`src/rtl/my_arith_pkg.sv`:
```
// Shared arithmetic definitions: default operand width, the serial-unit FSM
// state type and the helper that sizes the bit counter.
package my_arith_pkg;

  localparam int DEFAULT_WIDTH = 16;

  typedef enum logic [1:0] {
    IDLE = 2'd0,
    RUN  = 2'd1,
    DONE = 2'd2
  } state_t;

  // Counter must hold 0..w-1; never narrower than one bit.
  function automatic int cnt_width(input int w);
    return (w > 1) ? $clog2(w) : 1;
  endfunction

  localparam int DEFAULT_CNT_W = cnt_width(DEFAULT_WIDTH);

endpackage

```
`src/rtl/my_fulladder.sv`:
```
// One-bit full adder; the serial subtractor feeds it a, ~b and the carry FF.
module my_fulladder (
  input  logic a,
  input  logic b,
  input  logic cin,
  output logic sum,
  output logic cout
);

  assign sum  = a ^ b ^ cin;
  assign cout = (a & b) | (a & cin) | (b & cin);

endmodule

```
`src/rtl/my_serial_subtractor.sv`:
```
// Bit-serial a - b, LSB first, one bit per clock, valid/ready handshake on both sides.
// Optional zero/neg/ovf flag outputs are enabled by defining MY_SERIAL_SUBTRACTOR_FLAGS_EN.
module my_serial_subtractor
  import my_arith_pkg::*;
#(
  parameter int WIDTH = DEFAULT_WIDTH
) (
  input  logic             clk,
  input  logic             reset,
  input  logic             in_valid,
  output logic             in_ready,
  input  logic [WIDTH-1:0] a,
  input  logic [WIDTH-1:0] b,
  output logic             out_valid,
  input  logic             out_ready,
  output logic [WIDTH-1:0] diff,
  output logic             borrow
`ifdef MY_SERIAL_SUBTRACTOR_FLAGS_EN
  ,
  output logic             zero,
  output logic             neg,
  output logic             ovf
`endif
);

  localparam int CNT_W = cnt_width(WIDTH);
  localparam logic [CNT_W-1:0] LAST_BIT = CNT_W'(WIDTH - 1);

  state_t           state;
  logic [WIDTH-1:0] a_sh;
  logic [WIDTH-1:0] b_sh;
  logic [WIDTH-1:0] diff_reg;
  logic [WIDTH-1:0] diff_next;
  logic [CNT_W-1:0] cnt;
  logic             carry;
  logic             borrow_reg;
  logic             fa_sum;
  logic             fa_cout;
  logic             last_bit;

  my_fulladder u_fa (
    .a    (a_sh[0]),
    .b    (~b_sh[0]),
    .cin  (carry),
    .sum  (fa_sum),
    .cout (fa_cout)
  );

  // Result bits enter at the MSB so that after WIDTH shifts bit 0 lands at diff[0].
  assign diff_next = {fa_sum, diff_reg[WIDTH-1:1]};
  assign last_bit  = (state == RUN) && (cnt == LAST_BIT);

  always_ff @(posedge clk or posedge reset) begin
    if (reset) begin
      state      <= IDLE;
      a_sh       <= '0;
      b_sh       <= '0;
      diff_reg   <= '0;
      cnt        <= '0;
      carry      <= 1'b1;
      borrow_reg <= 1'b0;
    end else begin
      case (state)
        IDLE: begin
          if (in_valid) begin
            a_sh  <= a;
            b_sh  <= b;
            cnt   <= '0;
            carry <= 1'b1;
            state <= RUN;
          end
        end
        RUN: begin
          a_sh     <= a_sh >> 1;
          b_sh     <= b_sh >> 1;
          diff_reg <= diff_next;
          carry    <= fa_cout;
          if (cnt == LAST_BIT) begin
            borrow_reg <= ~fa_cout;
            state      <= DONE;
          end else begin
            cnt <= cnt + 1'b1;
          end
        end
        DONE: begin
          if (out_ready) begin
            state <= IDLE;
          end
        end
        default: state <= IDLE;
      endcase
    end
  end

  assign in_ready  = (state == IDLE);
  assign out_valid = (state == DONE);
  assign diff      = diff_reg;
  assign borrow    = borrow_reg;

`ifdef MY_SERIAL_SUBTRACTOR_FLAGS_EN
  // Operand signs are shifted out during RUN, so keep them for the overflow test.
  logic sign_a;
  logic sign_b;

  always_ff @(posedge clk or posedge reset) begin
    if (reset) begin
      sign_a <= 1'b0;
      sign_b <= 1'b0;
      zero   <= 1'b0;
      neg    <= 1'b0;
      ovf    <= 1'b0;
    end else begin
      if (state == IDLE && in_valid) begin
        sign_a <= a[WIDTH-1];
        sign_b <= b[WIDTH-1];
      end
      if (last_bit) begin
        zero <= (diff_next == '0);
        neg  <= fa_sum;
        ovf  <= (sign_a ^ sign_b) & (fa_sum ^ sign_a);
      end
    end
  end
`endif

endmodule

```
`config.mk`:
```
export PLATFORM = ihp-sg13g2
export DESIGN_NAME = my_serial_subtractor
export DESIGN_NICKNAME = d
export VERILOG_FILES = /design/src/rtl/my_arith_pkg.sv /design/src/rtl/my_fulladder.sv /design/src/rtl/my_serial_subtractor.sv
export SDC_FILE = /design/constraint.sdc
export NUM_CORES = 1
export LEC_CHECK = 0
export BUFFER_PORTS_ARGS = -buffer_cell sg13g2_buf_2
export CAP_MARGIN = 20
export CELL_PAD_IN_SITES_DETAIL_PLACEMENT = 0
export CELL_PAD_IN_SITES_GLOBAL_PLACEMENT = 2
export CORE_ASPECT_RATIO = 0.6
export CORE_MARGIN = 20
export CORE_UTILIZATION = 30
export CTS_BUF_LIST = sg13g2_buf_4 sg13g2_buf_8
export DETAILED_ROUTE_END_ITERATION = 8
export PLACE_DENSITY_LB_ADDON = 0.1
export SYNTH_ARGS = -nofsm -noshare
export SYNTH_HDL_FRONTEND = slang
export SYNTH_SLANG_ARGS = --single-unit
```
`constraint.sdc`:
```
create_clock -name clk -period 3.86 [get_ports clk]
set_input_delay 0.386 -clock clk [delete_from_list [all_inputs] [get_ports clk]]
set_output_delay 0.386 -clock clk [all_outputs]
set_load 0.05 [all_outputs]
```
`ihp-sg13g2_excerpts/config.mk`:
```
# Some lines of ihp-sg13g2/config.mk
# The design's config.mk overrides what is set with ?=.
export DONT_USE_CELLS += \
sg13g2_lgcp_1 \
sg13g2_sighold \
sg13g2_slgcp_1 \
sg13g2_dfrbp_2
export MIN_ROUTING_LAYER    ?= Metal2
export MAX_ROUTING_LAYER    ?= Metal5
```
`ihp-sg13g2_excerpts/tech.lef`:
```
# Some lines of ihp-sg13g2/lef/sg13g2_tech.lef
LAYER Metal2
  TYPE ROUTING ;
  DIRECTION VERTICAL ;
  PITCH 0.48 ;
  WIDTH 0.20 ;
END Metal2
LAYER Metal3
  TYPE ROUTING ;
  DIRECTION HORIZONTAL ;
  PITCH 0.42 ;
  WIDTH 0.20 ;
END Metal3
LAYER Metal4
  TYPE ROUTING ;
  DIRECTION VERTICAL ;
  PITCH 0.48 ;
  WIDTH 0.20 ;
END Metal4
LAYER Metal5
  TYPE ROUTING ;
  DIRECTION HORIZONTAL ;
  PITCH 0.42 ;
  WIDTH 0.20 ;
END Metal5
# Some lines of ihp-sg13g2/lef/sg13g2_stdcell.lef
SITE CoreSite
  CLASS CORE ;
  SIZE 0.48 BY 3.78 ;
END CoreSite
```
`ihp-sg13g2_excerpts/setRC.tcl`:
```
# Some lines of ihp-sg13g2/setRC.tcl
# kohm/um and pF/um, for estimates until the routed wires are extracted.
set_layer_rc -layer Metal2 -resistance 2.53519E-03 -capacitance 1.69121E-04
set_layer_rc -layer Metal3 -resistance 1.54329E-03 -capacitance 1.82832E-04
set_layer_rc -layer Metal4 -resistance 6.31424E-04 -capacitance 1.66454E-04
set_layer_rc -layer Metal5 -resistance 6.84051E-04 -capacitance 8.57431E-05
set_wire_rc -signal -resistance 2.07259E-03 -capacitance 1.73072E-04
set_wire_rc -clock -resistance 2.48603E-03 -capacitance 1.44812E-04
```
`ihp-sg13g2_excerpts/cells.lib`:
```
/* Excerpt of the cell library that the flow read, with its values unchanged. It holds, for a
   selection of cell families, the type with the most total area after synthesis (run 1). It also
   covers part of the worst setup path after synthesis (run 1). Some of that path's arcs have their
   delay table, in full. Where several tables fit an arc's edges, the slowest sets its delay; tables
   that set no delay on this path are left out. Other cells, attributes and tables are omitted. */
/* ihp-sg13g2/lib/sg13g2_stdcell_typ_1p20V_25C.lib */
library (sg13g2_stdcell_typ_1p20V_25C) {
  delay_model : table_lookup;
  capacitive_load_unit (1,pf);
  leakage_power_unit : "1pW";
  time_unit : "1ns";
  voltage_unit : "1V";
  nom_temperature : 25;
  nom_voltage : 1.2;
  operating_conditions (sg13g2_stdcell_typ_1p20V_25C) {
    process : 1;
    temperature : 25;
    voltage : 1.2;
  }
  lu_table_template (TIMING_DELAY_7x7ds1) {
    variable_1 : input_net_transition;
    variable_2 : total_output_net_capacitance;
  }
  cell (sg13g2_dfrbpq_1) {
    area : 48.9888;
    cell_leakage_power : 510.516;
    pin (Q) {
      direction : "output";
      function : "IQ";
    }
    pin (CLK) {
      direction : "input";
      capacitance : 0.00276968;
    }
    pin (D) {
      direction : "input";
      capacitance : 0.00141962;
    }
    pin (RESET_B) {
      direction : "input";
      capacitance : 0.00508666;
    }
    ff (IQ,IQN) {
      clear : "RESET_B'";
      clocked_on : "CLK";
      next_state : "D";
    }
  }
  cell (sg13g2_mux2_1) {
    area : 18.144;
    cell_leakage_power : 246.339;
    pin (X) {
      direction : "output";
      function : "(!S*A0)+(S*A1)";
      timing () {
        related_pin : "S";
        timing_sense : negative_unate;
        timing_type : combinational;
        when : "(A0 * !A1)";
        cell_fall (TIMING_DELAY_7x7ds1) {
          index_1 ("0.0186, 0.0966, 0.174, 0.3294, 0.6408, 1.263, 2.5074");
          index_2 ("0.001, 0.0234, 0.039, 0.0648, 0.108, 0.18, 0.3");
          values ( \
            "0.138607, 0.204684, 0.240811, 0.299048, 0.395457, 0.555442, 0.821987", \
            "0.171992, 0.237997, 0.274246, 0.332492, 0.428918, 0.58914, 0.855724", \
            "0.193266, 0.259153, 0.295551, 0.353757, 0.450214, 0.610351, 0.876965", \
            "0.223782, 0.289763, 0.326061, 0.384371, 0.480781, 0.640974, 0.90745", \
            "0.268417, 0.334422, 0.370815, 0.429111, 0.525507, 0.685743, 0.952196", \
            "0.330238, 0.396961, 0.433315, 0.491585, 0.588106, 0.748273, 1.01484", \
            "0.412935, 0.481315, 0.517845, 0.576458, 0.672935, 0.833431, 1.0999" \
          );
        }
      }
    }
    pin (A0) {
      direction : "input";
      capacitance : 0.00278055;
    }
    pin (A1) {
      direction : "input";
      capacitance : 0.00288461;
    }
    pin (S) {
      direction : "input";
      capacitance : 0.00505031;
    }
  }
  cell (sg13g2_nor2_1) {
    area : 7.2576;
    pin (Y) {
      direction : "output";
      function : "!(A+B)";
      timing () {
        related_pin : "B";
        timing_sense : negative_unate;
        timing_type : combinational;
        cell_fall (TIMING_DELAY_7x7ds1) {
          index_1 ("0.0186, 0.0966, 0.174, 0.3294, 0.6408, 1.263, 2.5074");
          index_2 ("0.001, 0.0234, 0.039, 0.0648, 0.108, 0.18, 0.3");
          values ( \
            "0.0219387, 0.0737406, 0.108211, 0.165142, 0.260506, 0.419373, 0.68405", \
            "0.0431965, 0.119781, 0.157191, 0.215366, 0.310773, 0.469518, 0.734276", \
            "0.0545436, 0.154157, 0.198188, 0.261703, 0.359724, 0.518755, 0.783124", \
            "0.0688692, 0.205559, 0.262306, 0.339533, 0.449556, 0.615191, 0.880689", \
            "0.0873237, 0.280785, 0.358076, 0.459941, 0.597672, 0.790102, 1.0737", \
            "0.10902, 0.384406, 0.495475, 0.63532, 0.822689, 1.06863, 1.40788", \
            "0.131103, 0.515321, 0.67762, 0.882984, 1.14255, 1.48329, 1.92656" \
          );
        }
      }
    }
    pin (A) {
      direction : "input";
      capacitance : 0.00304068;
    }
    pin (B) {
      direction : "input";
      capacitance : 0.00291906;
    }
  }
  cell (sg13g2_o21ai_1) {
    area : 9.072;
    cell_leakage_power : 126.64;
    pin (Y) {
      direction : "output";
      function : "!((A1+A2)*B1)";
    }
    pin (A1) {
      direction : "input";
      capacitance : 0.00337155;
    }
    pin (A2) {
      direction : "input";
      capacitance : 0.0033406;
    }
    pin (B1) {
      direction : "input";
      capacitance : 0.00320963;
    }
  }
}
```
# Word-level counts from Yosys, hierarchy flattened
# Cells that the tools add are included.
# word_totals
register_bits	56
# op_classes
reduce_logical	6
addsub	1
bitwise_logic	9
mux	13
eq_ne	7
# op_table
op	count
16-bit one-hot mux with 2 select lines	2
16-bit two-way mux	2
4-bit two-way mux	2
4-bit one-hot mux with 2 select lines	1
2-bit two-way mux	3
2-bit one-hot mux with 3 select lines	1
3-bit AND reduction	2
4-bit by 1-bit adder with 4-bit output, second input constant	1
4-bit == test, second input constant	1
2-bit by 1-bit != test with 1-bit output, second input constant	2
2-bit != test, second input constant	2
2-bit AND reduction	2
1-bit AND	3
2-bit by 1-bit == test with 1-bit output, second input constant	1
2-bit == test, second input constant	1
2-bit zero test	1
1-bit NOT	2
1-bit OR	2
1-bit one-hot mux with 2 select lines	1
2-bit nonzero test	1
1-bit bitwise XOR	2
1-bit two-way mux	1

# Depth between registers and ports, before layout
# Gate-level depths: netlist (run 1).
# logic_depth
depth_word	5
depth_mapped	6
depth_no_buf	3

# By module
# A second synthesis (run 1) with hierarchy kept.
# hier_totals
hier_cells	193
hier_area_um2	4711.8
# by_module_without_submodules
module	area_each_um2	seq_area_each_um2	cells_each	instances
my_serial_subtractor	4659.2	2743.4	188	1
my_fulladder	52.6	0.0	5	1

# Worst setup path after synthesis (run 1)
# OpenSTA, ideal clock, no wires.
# synth_timing
kind	input -> register
from	in in_valid
to	reg b_sh[0]
required_time_ns	3.738
path_stages	4
path_buffers	1
arrival_time_ns	0.879
path_slack_ns	2.859
setup_time_ns	0.122
path_cell_list	nor2_1 nor2_2 buf_2 mux2_1
# synth_between
elab_chain_cells	2
# synth_lines
item	line_no	text
from (decl)	my_serial_subtractor.sv:10	input logic in_valid,
2-bit != test (no source line)	--	
2-bit AND reduction (no source line)	--	
to (signal assigned)	my_serial_subtractor.sv:75	b_sh <= b_sh >> 1;
to (decl)	my_serial_subtractor.sv:31	logic [WIDTH-1:0] b_sh;
# Every way passes these cells.
# A chain may end at the register's enable or synchronous reset.

# Worst setup path after layout (run 1)
# layout_timing
from	reg state[0]
to	reg b_sh[9]
# layout_between
elab_chain_cells	3
elab_cells_between_ends	6
# layout_lines
item	line_no	text
from (decl)	my_serial_subtractor.sv:29	state_t state;
from (signal assigned)	my_serial_subtractor.sv:55	state <= IDLE;
from (signal assigned)	my_serial_subtractor.sv:70	state <= RUN;
from (signal assigned)	my_serial_subtractor.sv:80	state <= DONE;
2-bit by 1-bit == test with 1-bit output or 2-bit zero test (tied branches)	my_serial_subtractor.sv:63	case (state)
2-bit nonzero test (no source line) or 2-bit != test (tied branches)	--	
2-bit AND reduction (no source line)	--	
# Parallel ways exist; a longest one is shown, timed or not.

# The excerpt's cells in the synthesized netlist (run 1)
# synth_cells_by_type
lib_cell	count	total_area_um2
dfrbpq_1	56	2743.4
mux2_1	77	1397.1
o21ai_1	7	63.5
nor2_1	3	21.8
types not in the excerpt (18)	47	475.2
all cells	190	4700.9

# Slew, load and delay along the worst setup path after synthesis (run 1)
# OpenSTA, ideal clock, no wires.
# synth_launch
kind	input -> register
input_arrival_ns	0.3860
# synth_path_arcs
lib_cell	arc	edge_in_out	input_transition_ns	load_cap_pF	cell_delay_ns
nor2_1	B to Y	rise to fall	0.0000	0.0083	0.0318
nor2_2	B to Y	fall to rise	0.0377	0.0233	0.1072
buf_2	A to X	rise to rise	0.1141	0.0510	0.1764
mux2_1	S to X	rise to fall	0.1131	0.0014	0.1778
# synth_capture
arrival_time_ns	0.8792
required_time_ns	3.7382
path_slack_ns	2.8590

==> results of run 1 <==
kinds of logic (layout without fill, tap and decap cells):
family,Yosys count,after routing,synth area share [%]
simple gates,21,21,3.94
mux,77,77,29.7
xor+xnor,2,2,0.618
flops,56,56,58.4
compound gates,15,15,3.24
buf+inv,19,91,4.13
per-layer routing:
metal	track usage, %	share of wire (%)
Metal3	7.07	48
Metal2	9.30	52
Metal5	0	0
Metal4	0	0.025
layout by cell type (no fill, tap or decap), drive strengths merged:
| cell | count |
|---|---|
| nand4 | 1 |
| inv | 8 |
| buf | 83 |
| nor3 | 1 |
| and2 | 2 |
| nand3 | 3 |
| nand2b | 3 |
| or2 | 1 |
| a21oi | 1 |
| dfrbpq | 56 |
| nor2b | 2 |
| nor2 | 4 |
| a22oi | 5 |
| o21ai | 7 |
| nand2 | 4 |
| mux2 | 77 |
| xnor2 | 2 |
| a21o | 2 |
worst max-delay path, delay by kind of cell (launching register included):
| family | cells | cell delay, ps |
|---|---|---|
| buffers and inverters | 3 | 630 |
| AND/OR/NAND/NOR | 2 | 260 |
| multiplexers | 1 | 210 |
| flip-flops | 1 | 180 |
how the worst max path moves through the flow:
stage	endpoint	startpoint	slack, ps	cells past startpoint
after floorplan	a_sh[0]	reset	2280	1
after global placement	a_sh[6]	reset	2360	5
after detailed placement	diff[3]	reset	2330	5
after CTS	b_sh[10]	state[0]	2420	6
after global routing	b_sh[9]	state[0]	2330	6
final	b_sh[9]	state[0]	2460	6
cell type report:
cell class / count / area [µm²]
fill: 913 / 9230
sequential: 56 / 2740
multi-input combinational: 115 / 1760
timing repair buffer: 74 / 635
clock buffer: 9 / 212
inverter: 8 / 43.5
power breakdown:
part,switching (mW),total [mW],internal [mW]
registers,0.108,1.29,1.19
clock network,0.137,0.309,0.172
logic,0.392,0.857,0.464
per-stage QoR:
| stage | util (%) | instance area, µm² | hold WS, ps | cells | power (mW) |
|---|---|---|---|---|---|
| final | 36.9 | 5400 | 301 | 262 | 2.46 |
| after global routing | 36.9 | 5400 | 325 | 262 | 2.59 |
| after CTS | 36.9 | 5400 | 303 | 262 | 2.49 |
| after detailed placement | 35.4 | 5190 | 294 | 253 | 2.18 |
| after global placement | 35.4 | 5190 | 296 | 253 | 2.19 |
| after floorplan | - | 4700 | 273 | 190 | 2.00 |
==> out/results.tsv, run 1 <==
metric	value	unit
dieArea	27600	µm²
grt-ovfl-total	0	
place.gp.congestion	0.498	
worstSetupPathType	register to register	
path_clk_slew	30	ps
max_freq	717	MHz
drc	0	
reg2reg_depth	6	
critPathMaxStageDelay	260	ps
initial_core_util	32.1	%
fin_skew	2.14	ps
yosys.area.top_type	dfrbpq_1	
areaGrowthSynthToFinish	14.8	%
netlist_area	4700	µm²
ant_nets	0	
relSlewSlack	87.7	%
yosysMostFrequentCell	mux2_1	
reg2reg_slack	2460	ps
crit_fanout	8	
synth-seq-cells	56	
drv_fanout	0	
syn_inst	190	
clockBufferDepth	2	
die_h	137	µm
grt_pass1_vias	1808	
yosys-top-cells-count	mux2_1, dfrbpq_1, inv_1	
htreeDepth	3	
cts_tree	done	
holdPathStages	2	
grt_pass1_wl	12400	µm
grt_max_degree	9	
fp.dieW	202	µm
hold_viol_final	0	
synthTopCellsByArea	dfrbpq_1, mux2_1, o21ai_1	
finalMaxSlewViolations	0	
drive_above_1_share	24.8	%
cts_num_sinks	56	
vias_per_cell	5.79	
dr.pass1.iters	3	
cts_root_buf	buf_8	
synth_top_area_share	58.4	%
taps	0	
dpl_worst_slack	2330	ps
avgRoutedWirePerCell	30.6	µm
worst_hold_path_type	register to register	
port_buffers	54	
cp_data_arrival_time	1450	ps
rsz0062_at_grt	false	
postSynthAreaPerCell	24.7	µm²
setup_viol	0	
syn_nets	226	
power.leakage	608	nW
post-route-period-util	36.1	%
setup_ws	2460	ps
max-cap-violations	0	
reg2reg_to	b_sh[9]	
ys_seq_area_share	58.4	%
cts-hold-fix-buffers	0	
totalNegativeSetupSlack	0	ps
rows	24	
dr_wl_metal3	3820	µm
dp_hpwl	6130	µm
insertion_delay	170	ps
wl_metal2	4200	µm
antenna_found_initial	0	
cp_cell_sequence	buf_1 > nor2_1 > nor2_2 > buf_1 > buf_1 > mux2_1	
antennaDiodeCount	0	
cp_slowest_cell	buf_1	
dr_total_vias	1517	
wl	8020	µm
cp-end-kind	register	
core	14600	µm²
yosysWarnings	1	
grtUsageTotal	4.04	%
status	completed	
ir_worst_vdd	2.18	mV
ios	55	
cts_setup_buffers	0	
period_minus_slack	1400	ps
hold_path_end	a_sh[15]	
cts.repair.resized	0	
worst_path_most_repeated_cell	buf_1	
worst_pin_slew	308	ps
yosysUniqueCellTypes	22	
metal4WireLength	2	µm
hp-start	a_sh[15]	
cts-buffers-inserted	9	
synth_ff_type	dfrbpq_1	
nets	300	
start_kind	register	
cellPowerDensity	455	nW/µm²
drt_iter0_drc	59	
cp.required	3920	ps
r2r-start	state[0]	
No activity file was read; power rests on OpenSTA's default activity.
==> run 2, diff against run 1 <==
- clock period: 3.86 -> 1.4 ns (I/O delays scaled with it)
==> out/results.tsv, run 2 (synthesis gave the netlist of run 1 again) <==
metric	value	unit
cts_tree	done	
cts_num_sinks	56	
dr.pass1.iters	3	
path_buf_inv	2	
ios	55	
hold_viol_final	0	
critPathMaxStageDelay	250	ps
cp_data_arrival_time	1190	ps
hp-start	out_ready	
dp_hpwl	6190	µm
cts_root_buf	buf_8	
ant_nets	0	
final_common_cell	mux2_1	
max-cap-violations	0	
cp_cell_sequence	nand2b_1 > buf_2 > buf_1 > mux2_1 > mux2_1	
cellPowerDensity	1240	nW/µm²
areaGrowthSynthToFinish	16.1	%
post-route-period-util	80.6	%
cp_top_family	buffers and inverters	
cp_slowest_cell	dfrbpq_1	
fin_skew	2.61	ps
drt_iter0_drc	56	
worst_hold_path_type	primary input to register	
initial_core_util	32.1	%
status	completed	
wl	7930	µm
die_h	137	µm
grt-ovfl-total	0	
rsz0062_at_grt	false	
start_kind	register	
cp-end-kind	register	
nets	307	
setup_ws	271	ps
antennaDiodeCount	0	
period_minus_slack	1130	ps
dieArea	27600	µm²
finalMaxSlewViolations	0	
htreeDepth	3	
final_cell_mix	mux2_1, buf_2, dfrbpq_1	
critPathLaunch	state[1]	
drc	0	
max_freq	886	MHz
grt_pass1_wl	12400	µm
grt_max_degree	9	
grtUsageTotal	3.98	%
dpl_worst_slack	240	ps
ir_worst_vdd	8.33	mV
whs	113	ps
port_buffers	54	
cts-buffers-inserted	9	
cts.repair.resized	0	
taps	0	
worst_pin_slew	290	ps
place.gp.congestion	0.496	
cts-hold-fix-buffers	0	
antenna_found_initial	0	
path_clk_slew	30	ps
vias_per_cell	5.90	
drv_fanout	0	
relSlewSlack	88.4	%
power.leakage	606	nW
rows	24	
cp.required	1460	ps
drive_above_1_share	26.0	%
totalNegativeSetupSlack	0	ps
grt_pass1_vias	1861	
worst_path_most_repeated_cell	mux2_1	
fp.dieW	202	µm
cts_setup_buffers	0	
clockBufferDepth	2	
dr_total_vias	1586	
core	14600	µm²
worstSetupPathType	register to register	
crit_fanout	8	
insertion_delay	180	ps
avgRoutedWirePerCell	29.5	µm
setup_viol	0	
r2r-start	state[1]	
[run 2: changes by cell type in the layout (fill, tap and decap cells not counted), sizes merged]
cell / before / now
buf: 83 / 90
[run 2: layout make-up]
class	instances	area (µm²)
sequential	56	2740
fill	910	9170
multi-input combinational	115	1760
timing repair buffer	81	695
inverter	8	43.5
clock buffer	9	212
[run 2: metal layers]
layer	wire length [µm]	GRT usage (%)	vias up
Metal1	-	-	875
Metal2	4020	8.72	711
Metal3	3910	7.34	0
Metal4	0	0	0
Metal5	0	0	-
[run 2: through the flow]
step           utilization [%]  cells  power [mW]  cell area [µm²]
6_report                  37.3    269        6.79             5460
5_1_grt                   37.3    269        7.12             5460
4_1_cts                   37.3    269        6.88             5460
3_5_place_dp              35.9    260        6.02             5250
3_3_place_gp              35.9    260        6.04             5250
2_1_floorplan                -    190        5.52             4700
[run 2: where the power goes]
group	internal (mW)	total, mW	switching [mW]
clock network	0.473	0.847	0.373
registers	3.27	3.56	0.295
logic	1.31	2.38	1.07
[run 2: path summary, 6_finish.rpt]
kind / endpoint / cells after the start / slack [ps]
setup / recovery: b_sh[1] / 5 / 270
hold / removal: state[1] / 2 / 110
setup reg to reg: b_sh[1] / 5 / 270
hold reg to reg: b_sh[15] / 2 / 310
max in group asynchronous: a_sh[5] / 4 / 710
min in group asynchronous: diff[7] / 2 / 220
==> run 3, diff against run 2 <==
- clock period: 1.4 -> 1 ns (I/O delays scaled with it)
==> out/results.tsv, run 3 (synthesis gave the netlist of run 1 again) <==
metric	value	unit
cts-hold-fix-buffers	0	
critPathMaxStageDelay	190	ps
reg2reg_slack	50	ps
drv_fanout	0	
grt_pass1_vias	1934	
relSlewSlack	91.2	%
ant_nets	0	
cp_data_arrival_time	1000	ps
ios	55	
initial_core_util	32.1	%
setup_viol	0	
max-cap-violations	0	
total_power	9.79	mW
rows	24	
fin_skew	2.16	ps
dr_total_vias	1583	
cts_num_sinks	56	
ir_worst_vdd	9.27	mV
cts_setup_buffers	0	
final_cell_mix	mux2_1, buf_2, dfrbpq_1	
htreeDepth	3	
hold_viol_final	0	
crit_fanout	8	
die_h	137	µm
areaGrowthSynthToFinish	21.3	%
nFillCells	911	
p_comb_share	37.1	%
setup_ws	53.3	ps
period_minus_slack	947	ps
dpl_worst_slack	69.6	ps
metal4WireLength	4	µm
finalMaxSlewViolations	0	
place.gp.congestion	0.501	
taps	0	
post-route-period-util	94.7	%
max_freq	1060	MHz
worst_pin_slew	221	ps
worst_hold_path_type	primary input to register	
grtUsageTotal	4.05	%
start_kind	register	
status	completed	
multi_input_area	1760	µm²
path_clk_slew	30	ps
final_common_cell	mux2_1	
dieArea	27600	µm²
core	14600	µm²
dr.pass1.iters	4	
nets	310	
grt_pass1_wl	12600	µm
antennaDiodeCount	0	
clockBufferDepth	2	
antenna_found_initial	0	
p_seq_share	50.9	%
worstSetupPathType	register to register	
cts_tree	done	
cts_root_buf	buf_8	
drive_above_1_share	32.4	%
wl	7860	µm
p_sw	2.46	mW
swShare	25.1	%
cts-buffers-inserted	9	
cellPowerDensity	1720	nW/µm²
drc	0	
dr_wl_metal3	3920	µm
drt_iter0_drc	44	
cp.required	1060	ps
fin_util	39.0	%
cp_cell_sequence	nand2b_1 > buf_4 > buf_4 > mux2_1 > mux2_1	
avgRoutedWirePerCell	28.9	µm
dp_hpwl	6140	µm
power.leakage	596	nW
grt_max_degree	9	
regArea	2740	µm²
p_int	7.33	mW
fp.dieW	202	µm
cp-end-kind	register	
wl_metal2	3930	µm
vias_per_cell	5.82	
grt-ovfl-total	0	
pwr-share-clk	12.0	%
insertion_delay	170	ps
cp_slowest_cell	dfrbpq_1	
port_buffers	54	
-- run 3: repair_timing --
item,4_1_cts,5_1_grt
pin swaps,0,0
setup endpoints to repair,1,1
resized for setup,1,4
-- run 3: routing by layer --
layer   share of wire (%)  vias up  global-route usage [%]
Metal4              0.051        0                       0
Metal3                 50        2                    7.39
Metal1                  -      885                       -
Metal5                  0        -                       0
Metal2                 50      696                    8.97
-- run 3: final cells by class --
class / instances / share of cell area (%)
clock buffers: 9 / 3.72
inverters: 8 / 0.796
multi-input cells: 115 / 30.9
flip-flops and latches: 56 / 48.1
repair buffers: 84 / 16.4
-- run 3: stage by stage --
step,cells,setup TNS [ps],area (µm²),hold WS [ps]
after global routing,272,-16.3,5700,71.2
after detailed placement,263,0,5460,256
after global placement,263,0,5460,261
final,272,0,5700,73.5
after CTS,272,0,5680,62.9
after floorplan,190,0,4700,181
-- run 3: worst paths after layout --
kind	startpoint	to	cells past startpoint
max in group asynchronous	reset	state[1]	4
min in group asynchronous	reset	diff[8]	2
hold / removal	out_ready	state[1]	2
hold reg to reg	b_sh[15]	b_sh[15]	2
setup reg to reg	state[1]	a_sh[4]	5
setup / recovery	state[1]	a_sh[4]	5
-- run 3: power by group through the flow --
stage	clock network, mW	logic, mW	registers, mW
after CTS	1.21	3.69	5.01
after detailed placement	0	3.67	5.04
after floorplan	0	2.26	5.46
after global routing	1.29	3.94	5.10
after global placement	0	3.70	5.05
final	1.17	3.64	4.98
-- run 3: worst max-delay path: cells and delay by family, from the launching register on --
family | cells | cell delay (ps)
DFF | 1 | 190
muxes | 2 | 290
buffers and inverters | 2 | 270
and+or+nand+nor | 1 | 90
